File: config.mk
export PLATFORM = asap7
export DESIGN_NAME = hwpe_stream_fault_ctrl_flat
export DESIGN_NICKNAME = d
export VERILOG_FILES = /design/src/rtl/hwpe_stream_fault_ctrl_if.sv /design/src/rtl/hwpe_stream_fault_ctrl.sv /design/src/flat_wrapper.sv
export SDC_FILE = /design/constraint.sdc
export NUM_CORES = 1
export LEC_CHECK = 0
export ABC_AREA = 1
export BUFFER_PORTS_ARGS = -buffer_cell BUFx2_ASAP7_75t_R
export CORE_MARGIN = 1
export CORE_UTILIZATION = 60
export CORNER = WC
export CTS_CLUSTER_DIAMETER = 5
export DETAILED_ROUTE_END_ITERATION = 8
export PLACE_DENSITY = 0.86
export SYNTH_ARGS = -nofsm -noshare
export SYNTH_HDL_FRONTEND = slang
export SYNTH_SLANG_ARGS = --single-unit
File: constraint.sdc
# times in ps, capacitances in fF
create_clock -name clk_i -period 610 [get_ports clk_i]
set_input_delay 61 -clock clk_i [delete_from_list [all_inputs] [get_ports clk_i]]
set_output_delay 61 -clock clk_i [all_outputs]
set_load 3 [all_outputs]
File: src/rtl/hwpe_stream_fault_ctrl_if.sv
// -----------------------------------------------------------------------------
// hwpe_stream_fault_ctrl_if
//
// Purpose:
//   Groups the control inputs and the fault report outputs of
//   hwpe_stream_fault_ctrl into one bundle. The zero-sink side drives fault_i.
//   The HWPE control side drives enable_i, ch_mask_i and clear_i. The report
//   signals flow back out to the register slave.
//
// Signals (named from the controller's point of view):
//   enable_i     detection enabled (level)
//   ch_mask_i    per-channel monitor enable, 1 = monitored
//   fault_i      registered fault flags from the zero sinks
//   clear_i      one-cycle fault acknowledge
//   fault_o      sticky fault flag
//   irq_o        one-cycle pulse on fault entry
//   fault_ch_o   sticky OR of masked faulting channels
//   first_ch_o   lowest channel index of the first fault
//   fault_cnt_o  saturating count of fault cycles
//   state_o      00 DISABLED, 01 SETTLE, 10 ARMED, 11 FAULT
//
// Modports:
//   slave   the fault controller itself
//   master  the surrounding logic (or a testbench) driving it
// -----------------------------------------------------------------------------
interface hwpe_stream_fault_ctrl_if #(
    parameter int unsigned N_CH  = 4,
    parameter int unsigned CNT_W = 8
);
    localparam int unsigned IDX_W = (N_CH > 1) ? $clog2(N_CH) : 1;

    logic              enable_i;
    logic [N_CH-1:0]   ch_mask_i;
    logic [N_CH-1:0]   fault_i;
    logic              clear_i;
    logic              fault_o;
    logic              irq_o;
    logic [N_CH-1:0]   fault_ch_o;
    logic [IDX_W-1:0]  first_ch_o;
    logic [CNT_W-1:0]  fault_cnt_o;
    logic [1:0]        state_o;

    modport slave (
        input  enable_i,
        input  ch_mask_i,
        input  fault_i,
        input  clear_i,
        output fault_o,
        output irq_o,
        output fault_ch_o,
        output first_ch_o,
        output fault_cnt_o,
        output state_o
    );

    modport master (
        output enable_i,
        output ch_mask_i,
        output fault_i,
        output clear_i,
        input  fault_o,
        input  irq_o,
        input  fault_ch_o,
        input  first_ch_o,
        input  fault_cnt_o,
        input  state_o
    );
endinterface

File: src/rtl/hwpe_stream_fault_ctrl.sv
// -----------------------------------------------------------------------------
// hwpe_stream_fault_ctrl
//
// Purpose:
//   Gathers the registered fault flags from up to N_CH zero sinks of an HWPE
//   stream parity network and turns them into one fault report. After enable
//   or after a clear, detection stays disarmed for SETTLE_CYCLES cycles. This
//   gives the zero network time to line up with the normal network. Once
//   armed, the first masked fault does the following:
//     - latches the lowest faulting channel index and the set of faulting
//       channels;
//     - raises a one-cycle interrupt and a sticky fault flag.
//   A saturating counter counts every fault cycle for diagnostics. Only reset
//   clears that counter.
//
// Ports:
//   clk_i   clock, all logic on the rising edge
//   rst_i   synchronous active-high reset
//   ctrl    hwpe_stream_fault_ctrl_if.slave
//           inputs:  enable_i, ch_mask_i, fault_i, clear_i
//           outputs: fault_o, irq_o, fault_ch_o, first_ch_o, fault_cnt_o,
//                    state_o
//
// Parameters:
//   N_CH           number of monitored channels (>= 1)
//   SETTLE_CYCLES  disarmed cycles after enable/clear (0 = arm immediately)
//   CNT_W          width of the saturating fault-cycle counter
//
// Every output is driven straight from a flop.
// -----------------------------------------------------------------------------
module hwpe_stream_fault_ctrl #(
    parameter int unsigned N_CH          = 4,
    parameter int unsigned SETTLE_CYCLES = 2,
    parameter int unsigned CNT_W         = 8
) (
    input  logic                   clk_i,
    input  logic                   rst_i,
    hwpe_stream_fault_ctrl_if.slave ctrl
);

    localparam int unsigned IDX_W = (N_CH > 1) ? $clog2(N_CH) : 1;
    localparam int unsigned SC_W  = (SETTLE_CYCLES > 0) ? $clog2(SETTLE_CYCLES + 1) : 1;

    localparam logic [SC_W-1:0]  SETTLE_LOAD = SC_W'(SETTLE_CYCLES);
    localparam logic [CNT_W-1:0] CNT_MAX     = {CNT_W{1'b1}};

    typedef enum logic [1:0] {
        ST_DISABLED = 2'b00,
        ST_SETTLE   = 2'b01,
        ST_ARMED    = 2'b10,
        ST_FAULT    = 2'b11
    } state_e;

    // A zero-length settle window skips SETTLE entirely. The same target is
    // used when leaving DISABLED and when a clear keeps the block enabled.
    localparam state_e ARM_TARGET = (SETTLE_CYCLES == 0) ? ST_ARMED : ST_SETTLE;

    // -------------------------------------------------------------------------
    // State and output registers
    // -------------------------------------------------------------------------
    state_e            state_q,    state_d;
    logic [SC_W-1:0]   settle_q,   settle_d;
    logic              fault_q,    fault_d;
    logic              irq_q,      irq_d;
    logic [N_CH-1:0]   fault_ch_q, fault_ch_d;
    logic [IDX_W-1:0]  first_ch_q, first_ch_d;
    logic [CNT_W-1:0]  cnt_q,      cnt_d;

    // -------------------------------------------------------------------------
    // Channel masking and lowest-index priority encoder
    // -------------------------------------------------------------------------
    logic [N_CH-1:0]   masked;
    logic              hit;
    logic [IDX_W-1:0]  lowest_idx;
    logic [CNT_W-1:0]  cnt_inc;

    for (genvar gi = 0; gi < N_CH; gi++) begin : g_mask
        assign masked[gi] = ctrl.fault_i[gi] & ctrl.ch_mask_i[gi];
    end

    assign hit = |masked;

    // The loop scans from the top channel down, so the last match, which is
    // the lowest set channel, wins.
    always_comb begin
        lowest_idx = '0;
        for (int i = int'(N_CH) - 1; i >= 0; i--) begin
            if (masked[i]) begin
                lowest_idx = IDX_W'(i);
            end
        end
    end

    // Counter that holds at all-ones instead of wrapping.
    assign cnt_inc = (cnt_q == CNT_MAX) ? cnt_q : (cnt_q + CNT_W'(1));

    // -------------------------------------------------------------------------
    // Next-state and output logic
    // -------------------------------------------------------------------------
    always_comb begin
        state_d    = state_q;
        settle_d   = settle_q;
        fault_ch_d = fault_ch_q;
        first_ch_d = first_ch_q;
        cnt_d      = cnt_q;
        irq_d      = 1'b0;

        case (state_q)
            ST_DISABLED: begin
                if (ctrl.enable_i) begin
                    state_d  = ARM_TARGET;
                    settle_d = SETTLE_LOAD;
                end
            end

            ST_SETTLE: begin
                // Faults are ignored here. The transition happens on the
                // cycle the counter reaches zero. Because of that, ARMED
                // follows exactly SETTLE_CYCLES cycles of SETTLE.
                if (!ctrl.enable_i) begin
                    state_d  = ST_DISABLED;
                    settle_d = '0;
                end else if (settle_q > SC_W'(1)) begin
                    settle_d = settle_q - SC_W'(1);
                end else begin
                    settle_d = '0;
                    state_d  = ST_ARMED;
                end
            end

            ST_ARMED: begin
                // Disable takes priority over a hit in the same cycle.
                if (!ctrl.enable_i) begin
                    state_d = ST_DISABLED;
                end else if (hit) begin
                    state_d    = ST_FAULT;
                    first_ch_d = lowest_idx;
                    fault_ch_d = masked;
                    cnt_d      = cnt_inc;
                    irq_d      = 1'b1;
                end
            end

            ST_FAULT: begin
                // enable_i alone cannot leave FAULT. Only an acknowledge can.
                // A hit in the same cycle as the clear is dropped.
                if (ctrl.clear_i) begin
                    state_d    = ctrl.enable_i ? ARM_TARGET : ST_DISABLED;
                    settle_d   = ctrl.enable_i ? SETTLE_LOAD : '0;
                    fault_ch_d = '0;
                    first_ch_d = '0;
                end else if (hit) begin
                    fault_ch_d = fault_ch_q | masked;
                    cnt_d      = cnt_inc;
                end
            end

            default: begin
                state_d = ST_DISABLED;
            end
        endcase

        // The sticky flag is registered alongside the state, so it tracks
        // FAULT exactly.
        fault_d = (state_d == ST_FAULT);
    end

    // -------------------------------------------------------------------------
    // Registers
    // -------------------------------------------------------------------------
    always_ff @(posedge clk_i) begin
        if (rst_i) begin
            state_q    <= ST_DISABLED;
            settle_q   <= '0;
            fault_q    <= 1'b0;
            irq_q      <= 1'b0;
            fault_ch_q <= '0;
            first_ch_q <= '0;
            cnt_q      <= '0;
        end else begin
            state_q    <= state_d;
            settle_q   <= settle_d;
            fault_q    <= fault_d;
            irq_q      <= irq_d;
            fault_ch_q <= fault_ch_d;
            first_ch_q <= first_ch_d;
            cnt_q      <= cnt_d;
        end
    end

    // -------------------------------------------------------------------------
    // Outputs
    // -------------------------------------------------------------------------
    assign ctrl.state_o     = state_q;
    assign ctrl.fault_o     = fault_q;
    assign ctrl.irq_o       = irq_q;
    assign ctrl.fault_ch_o  = fault_ch_q;
    assign ctrl.first_ch_o  = first_ch_q;
    assign ctrl.fault_cnt_o = cnt_q;

endmodule

File: src/flat_wrapper.sv
// flat-port wrapper written by rule: the top's interface ports become plain ports
module hwpe_stream_fault_ctrl_flat 
#(
    parameter int unsigned N_CH          = 4,
    parameter int unsigned SETTLE_CYCLES = 2,
    parameter int unsigned CNT_W         = 8
)
  (clk_i, rst_i, ctrl_enable_i, ctrl_ch_mask_i, ctrl_fault_i, ctrl_clear_i, ctrl_fault_o, ctrl_irq_o, ctrl_fault_ch_o, ctrl_first_ch_o, ctrl_fault_cnt_o, ctrl_state_o);
  hwpe_stream_fault_ctrl_if #(.N_CH(N_CH), .CNT_W(CNT_W)) ctrl_i ();
  input  logic clk_i;
  input  logic rst_i;
  input wire logic [$bits(ctrl_i.enable_i)-1:0] ctrl_enable_i;
  input wire logic [$bits(ctrl_i.ch_mask_i)-1:0] ctrl_ch_mask_i;
  input wire logic [$bits(ctrl_i.fault_i)-1:0] ctrl_fault_i;
  input wire logic [$bits(ctrl_i.clear_i)-1:0] ctrl_clear_i;
  output wire logic [$bits(ctrl_i.fault_o)-1:0] ctrl_fault_o;
  output wire logic [$bits(ctrl_i.irq_o)-1:0] ctrl_irq_o;
  output wire logic [$bits(ctrl_i.fault_ch_o)-1:0] ctrl_fault_ch_o;
  output wire logic [$bits(ctrl_i.first_ch_o)-1:0] ctrl_first_ch_o;
  output wire logic [$bits(ctrl_i.fault_cnt_o)-1:0] ctrl_fault_cnt_o;
  output wire logic [$bits(ctrl_i.state_o)-1:0] ctrl_state_o;
  assign ctrl_i.enable_i = ctrl_enable_i;
  assign ctrl_i.ch_mask_i = ctrl_ch_mask_i;
  assign ctrl_i.fault_i = ctrl_fault_i;
  assign ctrl_i.clear_i = ctrl_clear_i;
  assign ctrl_fault_o = ctrl_i.fault_o;
  assign ctrl_irq_o = ctrl_i.irq_o;
  assign ctrl_fault_ch_o = ctrl_i.fault_ch_o;
  assign ctrl_first_ch_o = ctrl_i.first_ch_o;
  assign ctrl_fault_cnt_o = ctrl_i.fault_cnt_o;
  assign ctrl_state_o = ctrl_i.state_o;
  hwpe_stream_fault_ctrl #(.N_CH(N_CH), .SETTLE_CYCLES(SETTLE_CYCLES), .CNT_W(CNT_W)) u_core (.clk_i(clk_i), .rst_i(rst_i), .ctrl(ctrl_i));
endmodule
==> reports/qor.csv, run 1 <==
metric,value,unit
htree_num_levels,1,
wl,320,um
die_y,7.94,um
nNetsFinal,205,
final_cell_mix,"BUFx2, INVx1, DFFHQNx1",
startpoint_type,register,
leakagePower,300,nW
cts_tree,built,
final_cells,234,
worstSetupPathType,reg2reg,
first_global_vias,1398,
path_max_fanout,9,
clkSlewWorstSetupHoldPaths,55,ps
cts_buffers,3,
power_switching_share,30.4,%
startpoint,u_core.ctrl.state_o[0],
final_layout_size_suffix_gt1_share,40.1,%
seq_power_share,53.1,%
dp_cells,230,
syn-num-nets,175,
wl_per_cell,1.37,um
ys_seq_area_share,27.5,%
p_sw,0.0191,mW
p_int,0.0433,mW
rsz0062_at_grt,false,
period_minus_slack,423,ps
multiInputGateArea,13.4,um2
drt-m2-wl,119,um
critPathRequiredTime,685,ps
root_buffer,BUFx2,
cts_resized,0,
slew_viol_final,0,
power.total,0.0627,mW
seq_area,5.83,um2
fmax,2360,MHz
hold_class,in2reg,
placed_area,24.0,um2
hp-start,rst_i,
critPathArrivalTime,498,ps
dp_slack,184,ps
coreArea,33.4,um2
drc,0,
slew_headroom,37.1,%
final_area,24.3,um2
num_vias,1332,
routed.top_layer,M5,
first_pass_iters,3,
synth-warning-count,1,
finalCritPeriodShare,69.4,%
m4_length,23,um
cpMaxStageDelayCell,DFFHQNx1,
syn_to_final_growth,14.7,%
numClockSinks,20,
io_buffers,29,
cts_buffer_depth,2,
cts_setup_buffers,0,
grt_use_total,7.26,%
syn_area,21.2,um2
wl_m3,167,um
fin_util,72.8,%
status,finished clean,
place_congestion,0.490,
num_rows,21,
nFillCells,187,
hpwl,280,um
setup_slack,187,ps
clkLatencyLatePin,69,ps
power_density,2580,nW/um2
hold_viol,0,
power.share.clock,25.2,%
setup_viol,0,
tightestPinTransition,201,ps
p_comb_share,21.8,%
r2r-start,u_core.ctrl.state_o[0],
cap_violations,0,
max_stage_delay,172,ps
first_iter_violations,6,
synth_cells,163,
antennaDiodeCount,0,
start_util,63.5,%
io_pins,30,
die_w,7.94,um
die_area,63.1,um2
finalClockSkew,6.08,ps
fin_tns_setup,0,ps
crit_chain,"NOR2x2, NAND2x2, NAND2x2, NAND2x2, NOR2x1, OAI21x1, NOR2x2",
synth-seq-cells,20,
via_per_inst,5.69,
grt_pass1_wl,577,um
grt-ovfl-total,0,
whs,36.7,ps
synth_cell_types,24,
grt_max_degree,15,
synth_area_per_cell,0.130,um2
critPathCaptureType,register,
hold_buffers,0,
drt.antenna.violating_nets,0,
ir_worst_vdd,0.00174,V
final_common_cell,BUFx2,
cpMostUsedCell,NAND2x2,
[layer usage]
| layer | global-route usage (%) | up-vias |
|---|---|---|
| M6 | 0 | 0 |
| M2 | 14.5 | 700 |
| M3 | 15.5 | 41 |
| M5 | 2.07 | 0 |
| M1 | - | 576 |
| M7 | 0 | - |
| M4 | 3.10 | 15 |
[flip-flops by register name, indices dropped and copies added, names as in the netlist]
name,count
u_core.ctrl.fault_cnt_o,8
u_core.ctrl.fault_ch_o,4
u_core.ctrl.first_ch_o,2
u_core.ctrl.state_o,2
u_core.settle_q,2
u_core.ctrl.fault_o,1
u_core.ctrl.irq_o,1
[cells by family (layout without fill, tap and decap cells)]
family,after synthesis,in the layout,synth area share (%)
compound gates,43,43,21.0
xor+xnor,4,4,3.03
buf+inv,32,61,9.36
flops,20,20,27.5
simple gates,64,64,39.1
[synth_stat cells]
cell type	number	area, um2
INVx1	22	0.962
DFFHQNx1	20	5.83
AO21x1	16	1.40
AOI21x1	12	1.40
NOR2x1	12	1.05
NAND3x1	11	1.76
NOR2x2	10	1.46
NAND2x2	9	1.31
OAI21x1	8	0.933
NAND2x1	7	0.612
OA21x2	7	0.714
AND2x2	5	0.437
AND3x1	4	0.350
INVx2	4	0.233
XOR2x2	4	0.642
BUFx2	2	0.146
NAND3x2	2	0.583
NOR3x1	2	0.321
BUFx12f	1	0.262
BUFx6f	1	0.146
INVx4	1	0.0875
INVx8	1	0.146
NOR3x2	1	0.292
OR4x1	1	0.102
[worst paths after layout]
kind                                endpoint  depth (start not counted)  slack [ps]
hold / removal     u_core.ctrl.first_ch_o[1]                          2          37
hold reg to reg   u_core.ctrl.fault_cnt_o[7]                          1          85
setup / recovery  u_core.ctrl.fault_cnt_o[6]                          7         187
setup reg to reg  u_core.ctrl.fault_cnt_o[6]                          7         187
[worst max-delay path: cells and delay by family, from the launching register on]
family           cells  cell delay (ps)
AO/OA/AOI/OAI        1               28
flip-flops           1              172
AND/OR/NAND/NOR      6              226
[power by group through the flow]
stage	combinational, mW	clock, mW	sequential [mW]
floorplan	0.0129	0	0.0334
global placement	0.0135	0	0.0346
detailed placement	0.0137	0	0.0346
CTS	0.0137	0.0160	0.0333
global route	0.0143	0.0167	0.0334
finish	0.0136	0.0158	0.0332
[cell type report]
| class | count | area share, % |
|---|---|---|
| multi-input cells | 111 | 55.0 |
| repair buffers | 29 | 8.70 |
| well taps | 42 | 5.04 |
| flip-flops and latches | 20 | 24.0 |
| inverters | 28 | 5.88 |
| clock buffers | 4 | 1.38 |
Power figures use the tool's default switching activity.
==> run 2: changes to the inputs <==
- CORE_UTILIZATION: 60 -> 56
- PLACE_DENSITY: 0.86 -> 0.81
- clock period: 610 -> 420 ps (I/O delays scaled with it)
==> reports/qor.csv, run 2 (synthesis gave the netlist of run 1 again) <==
metric,value,unit
finalClockSkew,6.45,ps
cts_buffers,3,
path_max_fanout,8,
wl,344,um
cts_resized,0,
cts_buffer_depth,2,
die_y,8.15,um
final_cell_mix,"BUFx2, INVx1, DFFHQNx1",
hold_buffers,0,
start_util,58.4,%
setup_slack,32.7,ps
fin_util,67.8,%
drt.antenna.violating_nets,0,
num_vias,1394,
antennaDiodeCount,0,
startpoint_type,register,
first_iter_violations,9,
die_w,8.15,um
final_layout_size_suffix_gt1_share,41.0,%
grt_use_total,7.01,%
syn_to_final_growth,16.0,%
root_buffer,BUFx2,
htree_num_levels,1,
first_global_vias,1473,
place_congestion,0.497,
grt-ovfl-total,0,
critPathArrivalTime,436,ps
dp_cells,235,
drc,0,
io_pins,30,
critPathRequiredTime,469,ps
clkLatencyLatePin,70,ps
first_pass_iters,2,
nFillCells,194,
largest_reg_flops,8,
power.total,0.0915,mW
cap_violations,0,
grt_pass1_wl,607,um
die_area,66.4,um2
critPathCaptureType,register,
slew_viol_final,0,
wl_per_cell,1.44,um
cts_tree,built,
whs,19.6,ps
wl_m3,180,um
cts_setup_buffers,0,
coreArea,36.2,um2
clkSlewWorstSetupHoldPaths,57,ps
finalCritPeriodShare,92.2,%
nNetsFinal,208,
leakagePower,305,nW
seq_area,5.83,um2
period_minus_slack,387,ps
setup_viol,0,
final_common_cell,BUFx2,
placed_area,24.2,um2
rsz0062_at_grt,false,
fmax,2580,MHz
io_buffers,29,
hold_class,in2reg,
ir_worst_vdd,0.00142,V
status,finished clean,
worstSetupPathType,reg2reg,
num_rows,22,
fin_tns_setup,0,ps
slew_headroom,63.3,%
via_per_inst,5.83,
final_area,24.6,um2
routed.top_layer,M5,
hold_viol,0,
grt_max_degree,15,
hpwl,293,um
tightestPinTransition,117,ps
power_density,3720,nW/um2
multiInputGateArea,13.4,um2
final_cells,239,
numClockSinks,20,
m4_length,19,um
drt-m2-wl,122,um
dp_slack,42.0,ps
## run 2: area by class of cell
| cell class | instances | area share, % |
|---|---|---|
| Clock buffer | 4 | 1.36 |
| Inverter | 28 | 5.81 |
| Multi-Input combinational cell | 111 | 54.4 |
| Sequential cell | 20 | 23.7 |
| Tap cell | 44 | 5.22 |
| Timing Repair Buffer | 32 | 9.49 |
## run 2: worst max-delay path: stages, from the launching register on
cell and delay, ps:
DFFHQNx1 101, BUFx2 73, INVx8 25, NOR3x2 24, NOR2x2 22, NOR2x2 19
BUFx2 52, NAND3x1 25, AOI21x1 21
## run 2: power by group
group,leakage (nW),internal (mW),switching [mW]
sequential,51.1,0.0458,0.000787
combinational,249,0.00814,0.0133
clock,4.71,0.00913,0.0141
## run 2: layer usage
layer | GRT usage, % | vias up
M7 | 0 | -
M6 | 0 | 0
M5 | 3.44 | 0
M4 | 1.98 | 22
M3 | 15.0 | 52
M2 | 13.7 | 738
M1 | - | 582
## run 2: path summary, 6_finish.rpt
| path | slack, ps | from | end | depth (start not counted) |
|---|---|---|---|---|
| min reg2reg | 87 | u_core.ctrl.fault_cnt_o[2] | u_core.ctrl.fault_cnt_o[2] | 1 |
| min | 20 | rst_i | u_core.ctrl.fault_cnt_o[4] | 2 |
| max | 33 | u_core.ctrl.state_o[0] | u_core.ctrl.fault_cnt_o[0] | 8 |
| max reg2reg | 33 | u_core.ctrl.state_o[0] | u_core.ctrl.fault_cnt_o[0] | 8 |
==> run 3: changes to the inputs <==
- GPL_TIMING_DRIVEN: unset -> 0
==> reports/qor.csv, run 3 (synthesis gave the netlist of run 1 again) <==
metric,value,unit
die_w,8.15,um
cts_buffers,3,
cts_resized,0,
startpoint,u_core.ctrl.fault_cnt_o[0],
finalClockSkew,8.31,ps
first_iter_violations,12,
nFillCells,206,
nNetsFinal,208,
root_buffer,BUFx2,
leakagePower,311,nW
placed_area,24.5,um2
num_rows,22,
wl,331,um
fin_tns_setup,0,ps
slew_viol_final,0,
r2r_setup_slack,58,ps
num_vias,1375,
grt_use_total,6.59,%
power.share.clock,23.1,%
final_cells,239,
period_minus_slack,362,ps
io_buffers,28,
cts_buffer_depth,2,
first_pass_iters,3,
power_switching_share,31.6,%
hold_viol,0,
dp_slack,71.5,ps
critPathRequiredTime,467,ps
critPathArrivalTime,409,ps
critPathCaptureType,register,
p_comb_share,25.3,%
htree_num_levels,1,
ff2ff_path_depth,6,
rsz0062_at_grt,false,
power.total,0.0905,mW
grt_pass1_wl,577,um
grt_max_degree,13,
worstSetupPathType,reg2reg,
final_area,24.8,um2
cts_tree,built,
clkSlewWorstSetupHoldPaths,59,ps
grt-ovfl-total,0,
antennaDiodeCount,0,
startpoint_type,register,
coreArea,36.2,um2
fmax,2760,MHz
cap_violations,0,
dp_cells,235,
wl_per_cell,1.38,um
finalCritPeriodShare,86.2,%
final_common_cell,BUFx2,
p_int,0.0616,mW
fin_util,68.4,%
syn_to_final_growth,17.1,%
setup_viol,0,
hold_buffers,0,
start_util,58.4,%
rr_endpoint,u_core.ctrl.fault_cnt_o[3],
via_per_inst,5.75,
final_cell_mix,"BUFx2, INVx1, DFFHQNx1",
slew_headroom,65.5,%
seq_power_share,51.6,%
drt.antenna.violating_nets,0,
clkLatencyLatePin,71,ps
numClockSinks,20,
tightestPinTransition,110,ps
io_pins,30,
p_sw,0.0285,mW
final_layout_size_suffix_gt1_share,41.0,%
critPathCapture,u_core.ctrl.fault_cnt_o[3],
r2r-start,u_core.ctrl.fault_cnt_o[0],
cts_setup_buffers,0,
largest_reg_flops,8,
ir_worst_vdd,0.00154,V
setup_slack,57.9,ps
hold_class,in2reg,
status,finished clean,
die_area,66.4,um2
die_y,8.15,um
place_congestion,0.494,
whs,16.1,ps
first_global_vias,1429,
power_density,3650,nW/um2
path_max_fanout,6,
drc,0,
hpwl,282,um
[run 3: cell types whose count changed in the layout (fill, tap and decap cells not counted), sizes merged]
cell	change
BUF	-1
INV	+1
[run 3: worst min-delay path by stage]
stage	startpoint	to	slack (ps)	cells past startpoint
final	rst_i	u_core.ctrl.fault_ch_o[1]	16	3
after global routing	rst_i	u_core.ctrl.fault_ch_o[1]	15	3
after CTS	rst_i	u_core.ctrl.fault_ch_o[2]	15	3
after detailed placement	u_core.ctrl.fault_cnt_o[7]	u_core.ctrl.fault_cnt_o[7]	88	1
after global placement	u_core.ctrl.fault_cnt_o[7]	u_core.ctrl.fault_cnt_o[7]	85	1
after floorplan	ctrl_ch_mask_i[2]	u_core.ctrl.fault_ch_o[2]	82	3
[run 3: cell type report]
type                            instances  area [um2]  area share [%]
Inverter                               28        1.43            5.76
Sequential cell                        20        5.83            23.5
Buffer                                  4       0.554            2.23
Clock inverter                          1      0.0729           0.294
Multi-Input combinational cell        111        13.4            53.9
Timing Repair Buffer                   28        2.04            8.23
Tap cell                               44        1.28            5.17
Clock buffer                            3       0.219           0.882
[run 3: critical path: stages (launching register included)]
cell and delay [ps]:
DFFHQNx1 120, NOR2x2 50, NAND3x2 40, NOR2x2 32
NAND2x2 49, NAND3x1 24, AOI21x1 21
[run 3: routing by layer]
layer | global-route usage (%) | vias up | wire length, um
M5 | 3.25 | 0 | 18
M1 | - | 582 | -
M3 | 13.3 | 52 | 167
M4 | 1.92 | 21 | 23
M6 | 0 | 0 | 0
M2 | 13.7 | 720 | 121
M7 | 0 | - | 0
[run 3: power groups by stage]
stage / clock [mW] / combinational (mW) / sequential, mW
finish: 0.0209 / 0.0229 / 0.0467
global route: 0.0226 / 0.0240 / 0.0468
CTS: 0.0212 / 0.0231 / 0.0467
detailed placement: 0 / 0.0230 / 0.0486
global placement: 0 / 0.0227 / 0.0486
floorplan: 0 / 0.0186 / 0.0485
